===== src/rtl/if_id_buffer.sv =====
// ---------------------------------------------------------------------------
// if_id_buffer
//   Small in-order FIFO decoupling instruction fetch from decode. Holds up to
//   DEPTH {pc, inst} pairs. Handshake flags are derived only from the
//   registered occupancy count, so there is no combinational path from
//   out_ready to in_ready and no same-cycle bypass from in_* to out_*.
//
// Parameters
//   DEPTH     entry count; only 2 or 4 are legal (power of two, so the
//             pointers wrap modulo DEPTH by plain overflow)
//   NOP_INST  instruction word presented on out_inst while empty
//
// Ports
//   clk, rst            clock; synchronous active-high reset
//   in_valid/in_pc/in_inst/in_ready     fetch side handshake
//   flush               branch redirect: drop buffered and incoming pairs
//   out_valid/out_pc/out_inst/out_ready decode side handshake
//   count               number of occupied entries
// ---------------------------------------------------------------------------
module if_id_buffer #(
    parameter int          DEPTH    = 2,
    parameter logic [31:0] NOP_INST = 32'h0340_0000
) (
    input  logic                       clk,
    input  logic                       rst,
    input  logic                       in_valid,
    input  logic [31:0]                in_pc,
    input  logic [31:0]                in_inst,
    output logic                       in_ready,
    input  logic                       flush,
    output logic                       out_valid,
    output logic [31:0]                out_pc,
    output logic [31:0]                out_inst,
    input  logic                       out_ready,
    output logic [$clog2(DEPTH):0]     count
);

    localparam int PW = $clog2(DEPTH);
    localparam int CW = PW + 1;

    typedef struct packed {
        logic [31:0] pc;
        logic [31:0] inst;
    } entry_t;

    entry_t          mem [DEPTH];
    logic [PW-1:0]   rd_ptr;
    logic [PW-1:0]   wr_ptr;
    logic [CW-1:0]   cnt;
    logic            push;
    logic            pop;

    // Flags come from the registered count only.
    assign in_ready  = (cnt < CW'(DEPTH));
    assign out_valid = (cnt != '0);
    assign count     = cnt;

    // Flush swallows both handshakes in the cycle it is asserted.
    assign push = in_valid  & in_ready  & ~flush;
    assign pop  = out_valid & out_ready & ~flush;

    assign out_pc   = out_valid ? mem[rd_ptr].pc   : 32'h0;
    assign out_inst = out_valid ? mem[rd_ptr].inst : NOP_INST;

    // Storage has no reset; stale contents are masked by count/out_valid.
    always_ff @(posedge clk) begin
        if (!rst && push)
            mem[wr_ptr] <= '{pc: in_pc, inst: in_inst};
    end

    always_ff @(posedge clk) begin
        if (rst || flush) begin
            rd_ptr <= '0;
            wr_ptr <= '0;
            cnt    <= '0;
        end else begin
            if (push) wr_ptr <= wr_ptr + PW'(1);
            if (pop)  rd_ptr <= rd_ptr + PW'(1);
            case ({push, pop})
                2'b10:   cnt <= cnt + CW'(1);
                2'b01:   cnt <= cnt - CW'(1);
                default: cnt <= cnt;
            endcase
        end
    end

endmodule


===== config.mk =====
export PLATFORM = asap7
export DESIGN_NAME = if_id_buffer
export DESIGN_NICKNAME = d
export VERILOG_FILES = /design/src/rtl/if_id_buffer.sv
export SDC_FILE = /design/constraint.sdc
export NUM_CORES = 1
export LEC_CHECK = 0
export ABC_CLOCK_PERIOD_IN_PS = 455
export BUFFER_PORTS_ARGS = -buffer_cell BUFx2_ASAP7_75t_R
export CAP_MARGIN = 40
export CORE_UTILIZATION = 55
export CORNER = TC
export CTS_BUF_LIST = BUFx8_ASAP7_75t_R BUFx16f_ASAP7_75t_R
export DETAILED_ROUTE_END_ITERATION = 8
export GPL_ROUTABILITY_DRIVEN = 1
export PLACE_DENSITY = 0.8
export REMOVE_ABC_BUFFERS = 1
export SYNTH_ARGS = -nofsm -noshare
export SYNTH_HDL_FRONTEND = slang
export SYNTH_SLANG_ARGS = --single-unit

===== constraint.sdc =====
# times in ps, capacitances in fF
create_clock -name clk -period 455 [get_ports clk]
set_clock_uncertainty 10 [all_clocks]
set_input_delay 91 -clock clk [delete_from_list [all_inputs] [get_ports clk]]
set_output_delay 91 -clock clk [all_outputs]
set_load 10 [all_outputs]

After elaboration in Yosys (flattened, before gate mapping)
Memory sizes are Yosys's and may differ from the RTL's. A register that Yosys moved wholly into a read port is not among the register bits.
Index checks and enable logic that the tools add are counted.
{"block": "totals", "inputBits": 69, "n_memories": 1, "reg_bits": 4, "latch_bits": 0, "out_inout_bits": 68, "ram_bits": 128, "wordCells": 28, "romBits": 0}
{"block": "op_classes", "n_eq_ne": 2, "n_mul": 0, "reduce_logical": 5, "n_shift": 0, "mux": 7, "div": 0, "n_addsub": 4, "n_bitwise": 5, "magnitude_cmp": 1}
{"name": "mem", "words": 2, "word_bits": 64, "read_ports": 1, "rd_clocked_by_memory_dff": 1, "wr": 1, "line": "46", "source": "entry_t mem [DEPTH];"}
{"op": "32-bit 2-to-1 mux", "n": 2}
{"op": "1-bit bitwise AND", "n": 4}
{"op": "1-bit 2-to-1 mux", "n": 4}
{"op": "2-bit one-hot mux with 2 select lines", "n": 1}
{"op": "2-bit nonzero test", "n": 2}
{"op": "1-bit adder, second input constant", "n": 2}
{"op": "2-bit by 1-bit adder with 2-bit output, second input constant", "n": 1}
{"op": "2-bit by 1-bit equality test with 1-bit output, second input constant", "n": 1}
{"op": "2-bit equality test, second input constant", "n": 1}
{"op": "2-bit < comparator, second input constant", "n": 1}
{"op": "2-bit by 1-bit subtractor with 2-bit output, second input constant", "n": 1}
{"op": "1-bit logical AND", "n": 1}
{"op": "1-bit zero test", "n": 1}
{"op": "1-bit logical OR", "n": 1}
{"op": "1-bit inverter", "n": 1}

Longest topological paths before layout
Gate-level depths: netlist (run 1).
{"block": "logic_depth", "ltp_word": 6, "ltp_mapped": 5, "ltp_nobuf": 3}

Least setup slack after synthesis (run 1)
Ideal clock, no wire load.
{"block": "synth_path", "path_kind": "register to output", "startpoint": "reg cnt[1], in the netlist count[1]", "endpoint": "out out_inst[23]", "arrival_time_ps": 280.1, "required_time_ps": 354.0, "path_stages_with_launch": 5, "slack_ps": 73.9, "path_buffers": 2, "path_cell_list": "DFFHQNx1 NAND2x1 BUFx3 BUFx3 OA211x2"}
{"block": "synth_via", "elab_chain_len": 2}
{"element": "start, declared", "line": "49", "source": "logic [CW-1:0] cnt;"}
{"element": "start signal, assigned", "line": "80", "source": "2'b10: cnt <= cnt + CW'(1);"}
{"element": "start signal, assigned", "line": "81", "source": "2'b01: cnt <= cnt - CW'(1);"}
{"element": "start signal, assigned", "line": "82", "source": "default: cnt <= cnt;"}
{"element": "2-bit nonzero test", "line": "55", "source": "assign out_valid = (cnt != '0);"}
{"element": "named net out_valid", "line": "31", "source": "output logic out_valid,"}
{"element": "32-bit 2-to-1 mux", "line": "63", "source": "assign out_inst = out_valid ? mem[rd_ptr].inst : NOP_INST;"}
{"element": "end, declared", "line": "33", "source": "output logic [31:0] out_inst,"}
The timed path passes the listed nets, and every way through them passes these cells.

==> impl_metrics.env, run 1 <==
export IMPL_outcome="completed"
export IMPL_wl_m4_um=268
export IMPL_crit_arrival_ps=341
export IMPL_required_ps=354
export IMPL_hpwl_um=1250
export IMPL_hold_path_cell_count=3
export IMPL_diodes=0
export IMPL_slew_violations=0
export IMPL_r2r_setup_slack_ps=151
export IMPL_overflow=0
export IMPL_cts_buffer_depth=2
export IMPL_cts_hold_fix_buffers=0
export IMPL_cts_buffers=17
export IMPL_viasPerCell=7.57
export IMPL_power_frac_comb=0.197
export IMPL_wl_m3_um=996
export IMPL_grt_start_max_net_pins=130
export IMPL_fin_area_sq_um=108
export IMPL_clockPowerShare=0.397
export IMPL_fmax_mhz=2260
export IMPL_routed_wl_um=2080
export IMPL_rr_worst_depth=4
export IMPL_synth_distinct_cells=24
export IMPL_post_route_util=0.657
export IMPL_grtUsageTotal=0.110
export IMPL_worst_slack_ps=12.8
export IMPL_grt_pass1_vias=6593
export IMPL_place_gp_congestion=0.555
export IMPL_firstDrtPassIters=6
export IMPL_htree_levels=4
export IMPL_die_x_um=15.0
export IMPL_irDropWorstVdd_uv=3660
export IMPL_postSynthAreaPerCell_sq_um=0.124
export IMPL_synth_top_area_share=0.415
export IMPL_slew_limit_headroom=0.343
export IMPL_drt_drc_violations_left=0
export IMPL_place_area_sq_um=100
export IMPL_hold_viol=0
export IMPL_start_util=0.568
export IMPL_vias=7178
export IMPL_p_sw_w=0.000334
export IMPL_synth_area_sq_um=93.4
export IMPL_end_kind="output port"
export IMPL_m2_length_um=746
export IMPL_num_nets_final=910
export IMPL_cts_resized_gates=0
export IMPL_die_height_um=15.0
export IMPL_ys_ff_latch=133
export IMPL_fp_coreArea_sq_um=164
export IMPL_fin_crit_ps=442
export IMPL_dpl_cell_count=916
export IMPL_yosysWarnings=1
export IMPL_cts_root_buf="BUFx8"
export IMPL_critPathMaxFanout=54
export IMPL_synth_seq_area_share=0.415
export IMPL_power_density_nw_per_um2=12000
export IMPL_cts_tree="done"
export IMPL_max_cap_viol_count=0
export IMPL_setup_viol=0
export IMPL_p_leak_nw=99.4
export IMPL_insertion_delay_ps=77
export IMPL_synthTopCellsByArea="DFFHQNx1, OA211x2, OA21x2, AND4x1, OR4x1"
export IMPL_drtIter0Drc=298
export IMPL_finalCritPeriodShare=0.972
export IMPL_clkTransAtPathRegs_ps=12
export IMPL_synth_top_cell_by_area="DFFHQNx1"
export IMPL_finalNonFillerCells=948
export IMPL_cts_setup_buffers=0
export IMPL_worstHoldStart="in_pc[15]"
export IMPL_hold_class="in -> reg"
export IMPL_ant_nets=0
export IMPL_swShare=0.258
export IMPL_cts_num_sinks=133
export IMPL_syn_instance_count=751
export IMPL_rsz0062_at_grt="no"
export IMPL_tightest_slew_ps=210
export IMPL_pin_count=137
export IMPL_ys_async_sr_fraction=0
export IMPL_dieArea_sq_um=226
export IMPL_ys_flop_type="DFFHQNx1"
export IMPL_placementRows=47
export IMPL_p_int_w=0.000960
export IMPL_io_buffers=136
export IMPL_grt_pass1_wl_um=3260
export IMPL_r2r_start="count[1]"
export IMPL_pre_cts_ws_ps=108
export IMPL_min_to="mem[0][47]"
export IMPL_startpoint_type="flop"
export IMPL_detail_route_wl_per_cell_um=2.19
export IMPL_reg2reg_to="mem[0][13]"
export IMPL_seq_power_share=0.406
export IMPL_area_growth_pct=15.7
export IMPL_drive_gt1_frac=0.436
export IMPL_criticalPathCategory="reg -> out"
## critical path, cell delays in order, from the launching register on
cell	delay (ps)
DFFHQNx3	91
BUFx6f	42
OA211x2	59
BUFx2	37
## power by group through the flow
| stage | clock network, W | logic [W] | registers, W |
|---|---|---|---|
| 2_1_floorplan | 0 | 0.000207 | 0.000533 |
| 3_3_place_gp | 0 | 0.000247 | 0.000533 |
| 3_5_place_dp | 0 | 0.000252 | 0.000533 |
| 4_1_cts | 0.000515 | 0.000254 | 0.000525 |
| 5_1_grt | 0.000528 | 0.000266 | 0.000529 |
| 6_report | 0.000514 | 0.000255 | 0.000525 |
## cell families after synthesis
group / synth area share
flops: 0.415
compound gates: 0.226
xor+xnor: 0.00172
simple gates: 0.217
buf+inv: 0.141
## layout by cell type, fill, tap and decap left out, types with 2 or more instances in the layout
cell,netlist,routed
BUFx6f,18,5
OA21x2,68,68
BUFx2,40,136
AOI21x1,2,2
NAND2x1,65,65
INVx5,0,2
AO21x1,18,18
AND3x1,2,2
DFFHQNx3,0,2
INVx2,0,4
AND4x1,64,64
OA211x2,61,61
AND2x2,6,6
OR3x1,2,2
BUFx8,0,4
BUFx16f,0,21
OR4x1,64,64
BUFx3,14,7
INVx1,132,132
DFFHQNx1,133,131
AO21x2,50,50
## through the flow
step / TNS (ps) / power (W) / hold slack (ps)
floorplan: -37369 / 0.000740 / 56.1
finish: 0 / 0.00129 / 40.4
CTS: 0 / 0.00129 / 38.7
global placement: 0 / 0.000780 / 57.2
detailed placement: 0 / 0.000785 / 57.3
global route: 0 / 0.00132 / 36.6
## area by class of cell
class	instances	area, sq um
multi-input cells	409	41.5
flip-flops and latches	133	38.8
well taps	94	2.74
repair buffers	148	11.3
inverters	132	5.77
clock buffers	25	7.44
clock inverters	7	0.510
fillers	851	56.4
## how the worst max path moves through the flow
stage,from,end,cells past startpoint,slack [ps]
2_1_floorplan,flop,out_inst[22],3,-232
3_3_place_gp,flop,out_inst[6],4,113
3_5_place_dp,flop,out_inst[21],4,108
4_1_cts,flop,out_inst[19],4,28
5_1_grt,flop,out_inst[27],4,9
6_report,flop,out_inst[21],3,13
## routing by layer
metal  vias up  GRT usage  part of all wire
M7           -          0                 0
M1        2756          -                 -
M3         600      0.212              0.48
M5           0     0.0320             0.031
M4          88     0.0362              0.13
M2        3734      0.258              0.36
M6           0          0                 0
## cells in the mapped netlist, types with 2 or more instances
cell / number
BUFx3: 14
OA21x2: 68
BUFx6f: 18
AND2x2: 6
OR3x1: 2
INVx1: 132
DFFHQNx1: 133
BUFx2: 40
OA211x2: 61
AO21x1: 18
AOI21x1: 2
AND4x1: 64
BUFx4f: 5
AO21x2: 50
NAND2x1: 65
OR4x1: 64
AND3x1: 2
## registers in the layout, summed over array words and instances, names as in the netlist, named ones only
register / count
mem: 128
rd_ptr: 1
count: 2
wr_ptr: 1
No activity file was read; power rests on OpenSTA's default activity.
==> inputs of run 2 (changes only) <==
- BUFFER_PORTS_ARGS: -buffer_cell BUFx2_ASAP7_75t_R -> -buffer_cell BUFx3_ASAP7_75t_R
==> impl_metrics.env, run 2 (synthesis results as in run 1) <==
export IMPL_rsz0062_at_grt="no"
export IMPL_io_buffers=136
export IMPL_place_gp_congestion=0.580
export IMPL_clkTransAtPathRegs_ps=12
export IMPL_placementRows=47
export IMPL_cts_buffers=17
export IMPL_drive_gt1_frac=0.438
export IMPL_cts_setup_buffers=0
export IMPL_irDropWorstVdd_uv=4130
export IMPL_grt_start_max_net_pins=130
export IMPL_viasPerCell=7.59
export IMPL_power_frac_comb=0.211
export IMPL_most_common_layout_cells="BUFx3, INVx1, DFFHQNx1"
export IMPL_finalCritPeriodShare=0.966
export IMPL_pin_count=137
export IMPL_overflow=0
export IMPL_die_x_um=15.0
export IMPL_final_common_cell="BUFx3"
export IMPL_criticalPathCategory="reg -> out"
export IMPL_vias=7220
export IMPL_grt_pass1_wl_um=3310
export IMPL_grtUsageTotal=0.111
export IMPL_power_density_nw_per_um2=11400
export IMPL_dieArea_sq_um=226
export IMPL_swShare=0.260
export IMPL_cts_root_buf="BUFx8"
export IMPL_area_growth_pct=17.6
export IMPL_seq_power_share=0.420
export IMPL_outcome="completed"
export IMPL_hpwl_um=1270
export IMPL_diodes=0
export IMPL_largest_reg_flops=128
export IMPL_slew_violations=0
export IMPL_max_cap_viol_count=0
export IMPL_die_height_um=15.0
export IMPL_nFillCells=815
export IMPL_grt_pass1_vias=6879
export IMPL_hold_viol=0
export IMPL_slew_limit_headroom=0.344
export IMPL_drtIter0Drc=270
export IMPL_top_register="mem"
export IMPL_fmax_mhz=2270
export IMPL_drt_drc_violations_left=0
export IMPL_p_sw_w=0.000324
export IMPL_detail_route_wl_per_cell_um=2.18
export IMPL_cts_num_sinks=133
export IMPL_end_kind="output port"
export IMPL_fin_crit_ps=440
export IMPL_num_nets_final=914
export IMPL_critPathMaxFanout=42
export IMPL_cts_tree="done"
export IMPL_required_ps=354
export IMPL_setup_viol=0
export IMPL_post_route_util=0.668
export IMPL_routed_wl_um=2070
export IMPL_insertion_delay_ps=78
export IMPL_start_util=0.568
export IMPL_cts_buffer_depth=2
export IMPL_final_setup_tns_ps=0
export IMPL_tightest_slew_ps=210
export IMPL_crit_arrival_ps=339
export IMPL_p_int_w=0.000923
export IMPL_hold_class="in -> reg"
export IMPL_ant_nets=0
export IMPL_fp_coreArea_sq_um=164
export IMPL_hold_slack_ps=37.4
export IMPL_htree_levels=4
export IMPL_firstDrtPassIters=4
export IMPL_clockPowerShare=0.368
export IMPL_startpoint_type="flop"
export IMPL_p_leak_nw=106
[run 2: cell types whose count changed in the layout (fill, tap and decap cells not counted)]
cell     delta
INVx2       +2
BUFx2     -136
NAND2x2     +1
NAND2x1     -1
BUFx16f     -2
BUFx6f      +1
INVx3       +1
BUFx3     +138
INVx5       -2
INVx1       +1
[run 2: worst paths after layout]
kind / startpoint / endpoint / slack (ps) / cells past startpoint
worst min register to register: mem[1][45] / mem[1][45] / 58 / 2
worst max-delay path: flop / out_pc[22] / 15 / 4
worst min-delay path: in_pc[17] / mem[0][49] / 37 / 3
worst max register to register: count[1] / mem[1][13] / 142 / 4
[run 2: per-stage QoR]
stage | total power (W) | instance area, sq um | std cells | setup slack (ps)
2_1_floorplan | 0.000740 | 86.0 | 674 | -232
3_3_place_gp | 0.000787 | 102 | 919 | 102
3_5_place_dp | 0.000791 | 102 | 919 | 97.0
4_1_cts | 0.00125 | 109 | 950 | 14.8
5_1_grt | 0.00128 | 110 | 951 | 5.22
6_report | 0.00125 | 110 | 951 | 15.3
[run 2: cell type report]
class | instances | area, sq um | share of cell area
timing repair buffer | 152 | 13.9 | 0.126
multi-input combinational | 409 | 41.5 | 0.378
tap | 94 | 2.74 | 0.0250
inverter | 132 | 5.77 | 0.0526
clock inverter | 9 | 0.539 | 0.00491
sequential | 133 | 38.8 | 0.354
clock buffer | 22 | 6.47 | 0.0590
[run 2: metal layers]
| metal | track usage | routed length, um |
|---|---|---|
| M5 | 0.0324 | 68 |
| M2 | 0.254 | 751 |
| M7 | 0 | 0 |
| M3 | 0.219 | 997 |
| M6 | 0 | 0 |
| M4 | 0.0372 | 255 |
[run 2: critical path, cell delays in order, from the launching register on]
cell      delay (ps)
DFFHQNx3         105
BUFx6f            56
NAND2x1           20
OA211x2           29
BUFx3             30
[run 2: what timing repair did]
action,in CTS,in global routing
hold buffers,0,0
hold endpoints to repair,0,0
setup endpoints to repair,0,2
gates resized for setup,0,1
[run 2: power by group through the flow]
stage	Combinational, W	Sequential (W)	Clock (W)
5_1_grt	0.000275	0.000528	0.000473
6_report	0.000264	0.000524	0.000459
2_1_floorplan	0.000207	0.000533	0
4_1_cts	0.000261	0.000524	0.000462
3_5_place_dp	0.000259	0.000533	0
3_3_place_gp	0.000256	0.000531	0
==> inputs of run 3 (changes only) <==
--- a/config.mk
+++ b/config.mk
@@ -15,3 +15,3 @@
 export GPL_ROUTABILITY_DRIVEN = 1
-export PLACE_DENSITY = 0.8
+export PLACE_DENSITY = 0.91
 export REMOVE_ABC_BUFFERS = 1
==> constraint.sdc (replaced) <==
# times in ps, capacitances in fF
create_clock -name clk -period 455 [get_ports clk]
set_clock_uncertainty 10 [all_clocks]
set_input_delay 45.5 -clock clk [delete_from_list [all_inputs] [get_ports clk]]
set_output_delay 45.5 -clock clk [all_outputs]
set_load 10 [all_outputs]
==> impl_metrics.env, run 3 (synthesis results as in run 1) <==
export IMPL_most_common_layout_cells="BUFx3, INVx1, DFFHQNx1"
export IMPL_irDropWorstVdd_uv=3490
export IMPL_grt_start_max_net_pins=130
export IMPL_dieArea_sq_um=226
export IMPL_crit_slowest_cell="DFFHQNx3"
export IMPL_p_leak_nw=108
export IMPL_rsz0062_at_grt="no"
export IMPL_area_growth_pct=21.7
export IMPL_outcome="completed"
export IMPL_startpoint_type="flop"
export IMPL_post_route_util=0.691
export IMPL_vias=7518
export IMPL_placementRows=47
export IMPL_cts_root_buf="BUFx8"
export IMPL_power_density_nw_per_um2=10900
export IMPL_finalCritPeriodShare=0.936
export IMPL_fmax_mhz=2350
export IMPL_required_ps=400
export IMPL_slew_violations=0
export IMPL_routed_wl_um=2080
export IMPL_worstHoldStart="in_pc[14]"
export IMPL_cts_buffers=17
export IMPL_drt_drc_violations_left=0
export IMPL_detail_route_wl_per_cell_um=2.05
export IMPL_die_height_um=15.0
export IMPL_slew_limit_headroom=0.210
export IMPL_cts_tree="done"
export IMPL_fin_crit_ps=426
export IMPL_start_util=0.568
export IMPL_r2r_start="wr_ptr"
export IMPL_htree_levels=4
export IMPL_total_power_w=0.00123
export IMPL_hold_class="in -> reg"
export IMPL_crit_arrival_ps=371
export IMPL_grt_pass1_vias=6991
export IMPL_cts_num_sinks=133
export IMPL_largest_reg_flops=128
export IMPL_insertion_delay_ps=75
export IMPL_hold_slack_ps=11.4
export IMPL_fp_coreArea_sq_um=164
export IMPL_setup_viol=0
export IMPL_grtUsageTotal=0.111
export IMPL_die_x_um=15.0
export IMPL_tightest_slew_ps=253
export IMPL_cpPeakStageDelay_ps=104
export IMPL_cts_buffer_depth=2
export IMPL_grt_pass1_wl_um=3300
export IMPL_pre_cts_ws_ps=138
export IMPL_num_nets_final=977
export IMPL_worst_slack_ps=28.9
export IMPL_criticalPathCategory="reg -> out"
export IMPL_ant_nets=0
export IMPL_firstDrtPassIters=4
export IMPL_io_buffers=136
export IMPL_drtIter0Drc=227
export IMPL_clkTransAtPathRegs_ps=12
export IMPL_top_register="mem"
export IMPL_critPathMaxFanout=58
export IMPL_nFillCells=772
export IMPL_pin_count=137
export IMPL_place_gp_congestion=0.558
export IMPL_max_cap_viol_count=0
export IMPL_drive_gt1_frac=0.475
export IMPL_finalNonFillerCells=1014
export IMPL_overflow=0
export IMPL_hpwl_um=1160
export IMPL_diodes=0
export IMPL_end_kind="output port"
export IMPL_hold_viol=0
export IMPL_path_cells="BUFx10 > OA211x2 > BUFx3"
export IMPL_viasPerCell=7.41
export IMPL_dpl_cell_count=917
export IMPL_final_common_cell="BUFx3"
[run 3: area by class of cell]
cell class              count  area (sq um)  area share
multi-input cells         409          41.5       0.365
flip-flops and latches    133          38.8       0.342
repair buffers            215          18.1       0.160
clock buffers              21          6.01      0.0529
inverters                 132          5.77      0.0508
well taps                  94          2.74      0.0241
clock inverters            10         0.671     0.00590
[run 3: where the power goes]
group / switching, W / internal, W / leakage, nW
Sequential: 0.0000386 / 0.000486 / 30.7
Clock: 0.000156 / 0.000283 / 10.0
Combinational: 0.000131 / 0.000140 / 67.7
[run 3: worst paths after layout]
kind                      to  slack, ps  cells past startpoint
setup / recovery   out_pc[3]         29                      3
hold / removal    mem[0][46]         11                      4
setup reg to reg  mem[1][10]        160                      3
hold reg to reg   mem[1][36]         57                      2
[run 3: metrics by stage]
step,TNS (ps),area [sq um]
after detailed placement,0,102
final,0,114
after global placement,0,102
after floorplan,-34457,86.0
after global routing,0,114
after CTS,0,114
[run 3: critical path, delay by kind of cell (launching register included)]
kind / cells / cell delay, ps
AO/OA/AOI/OAI: 1 / 64
flip-flops: 1 / 104
buffers and inverters: 2 / 80
[run 3: routing by layer]
layer	GRT usage	routed length, um	vias up
M3	0.219	999	581
M5	0.0394	82	0
M6	0	0	0
M2	0.252	747	3962
M7	0	0	-
M4	0.0336	247	86
M1	-	-	2889
[run 3: repair_timing]
item	4_1_cts	5_1_grt
setup buffers	0	0
hold buffers	65	1
gates resized for setup	0	0
endpoints found under the hold margin	66	1
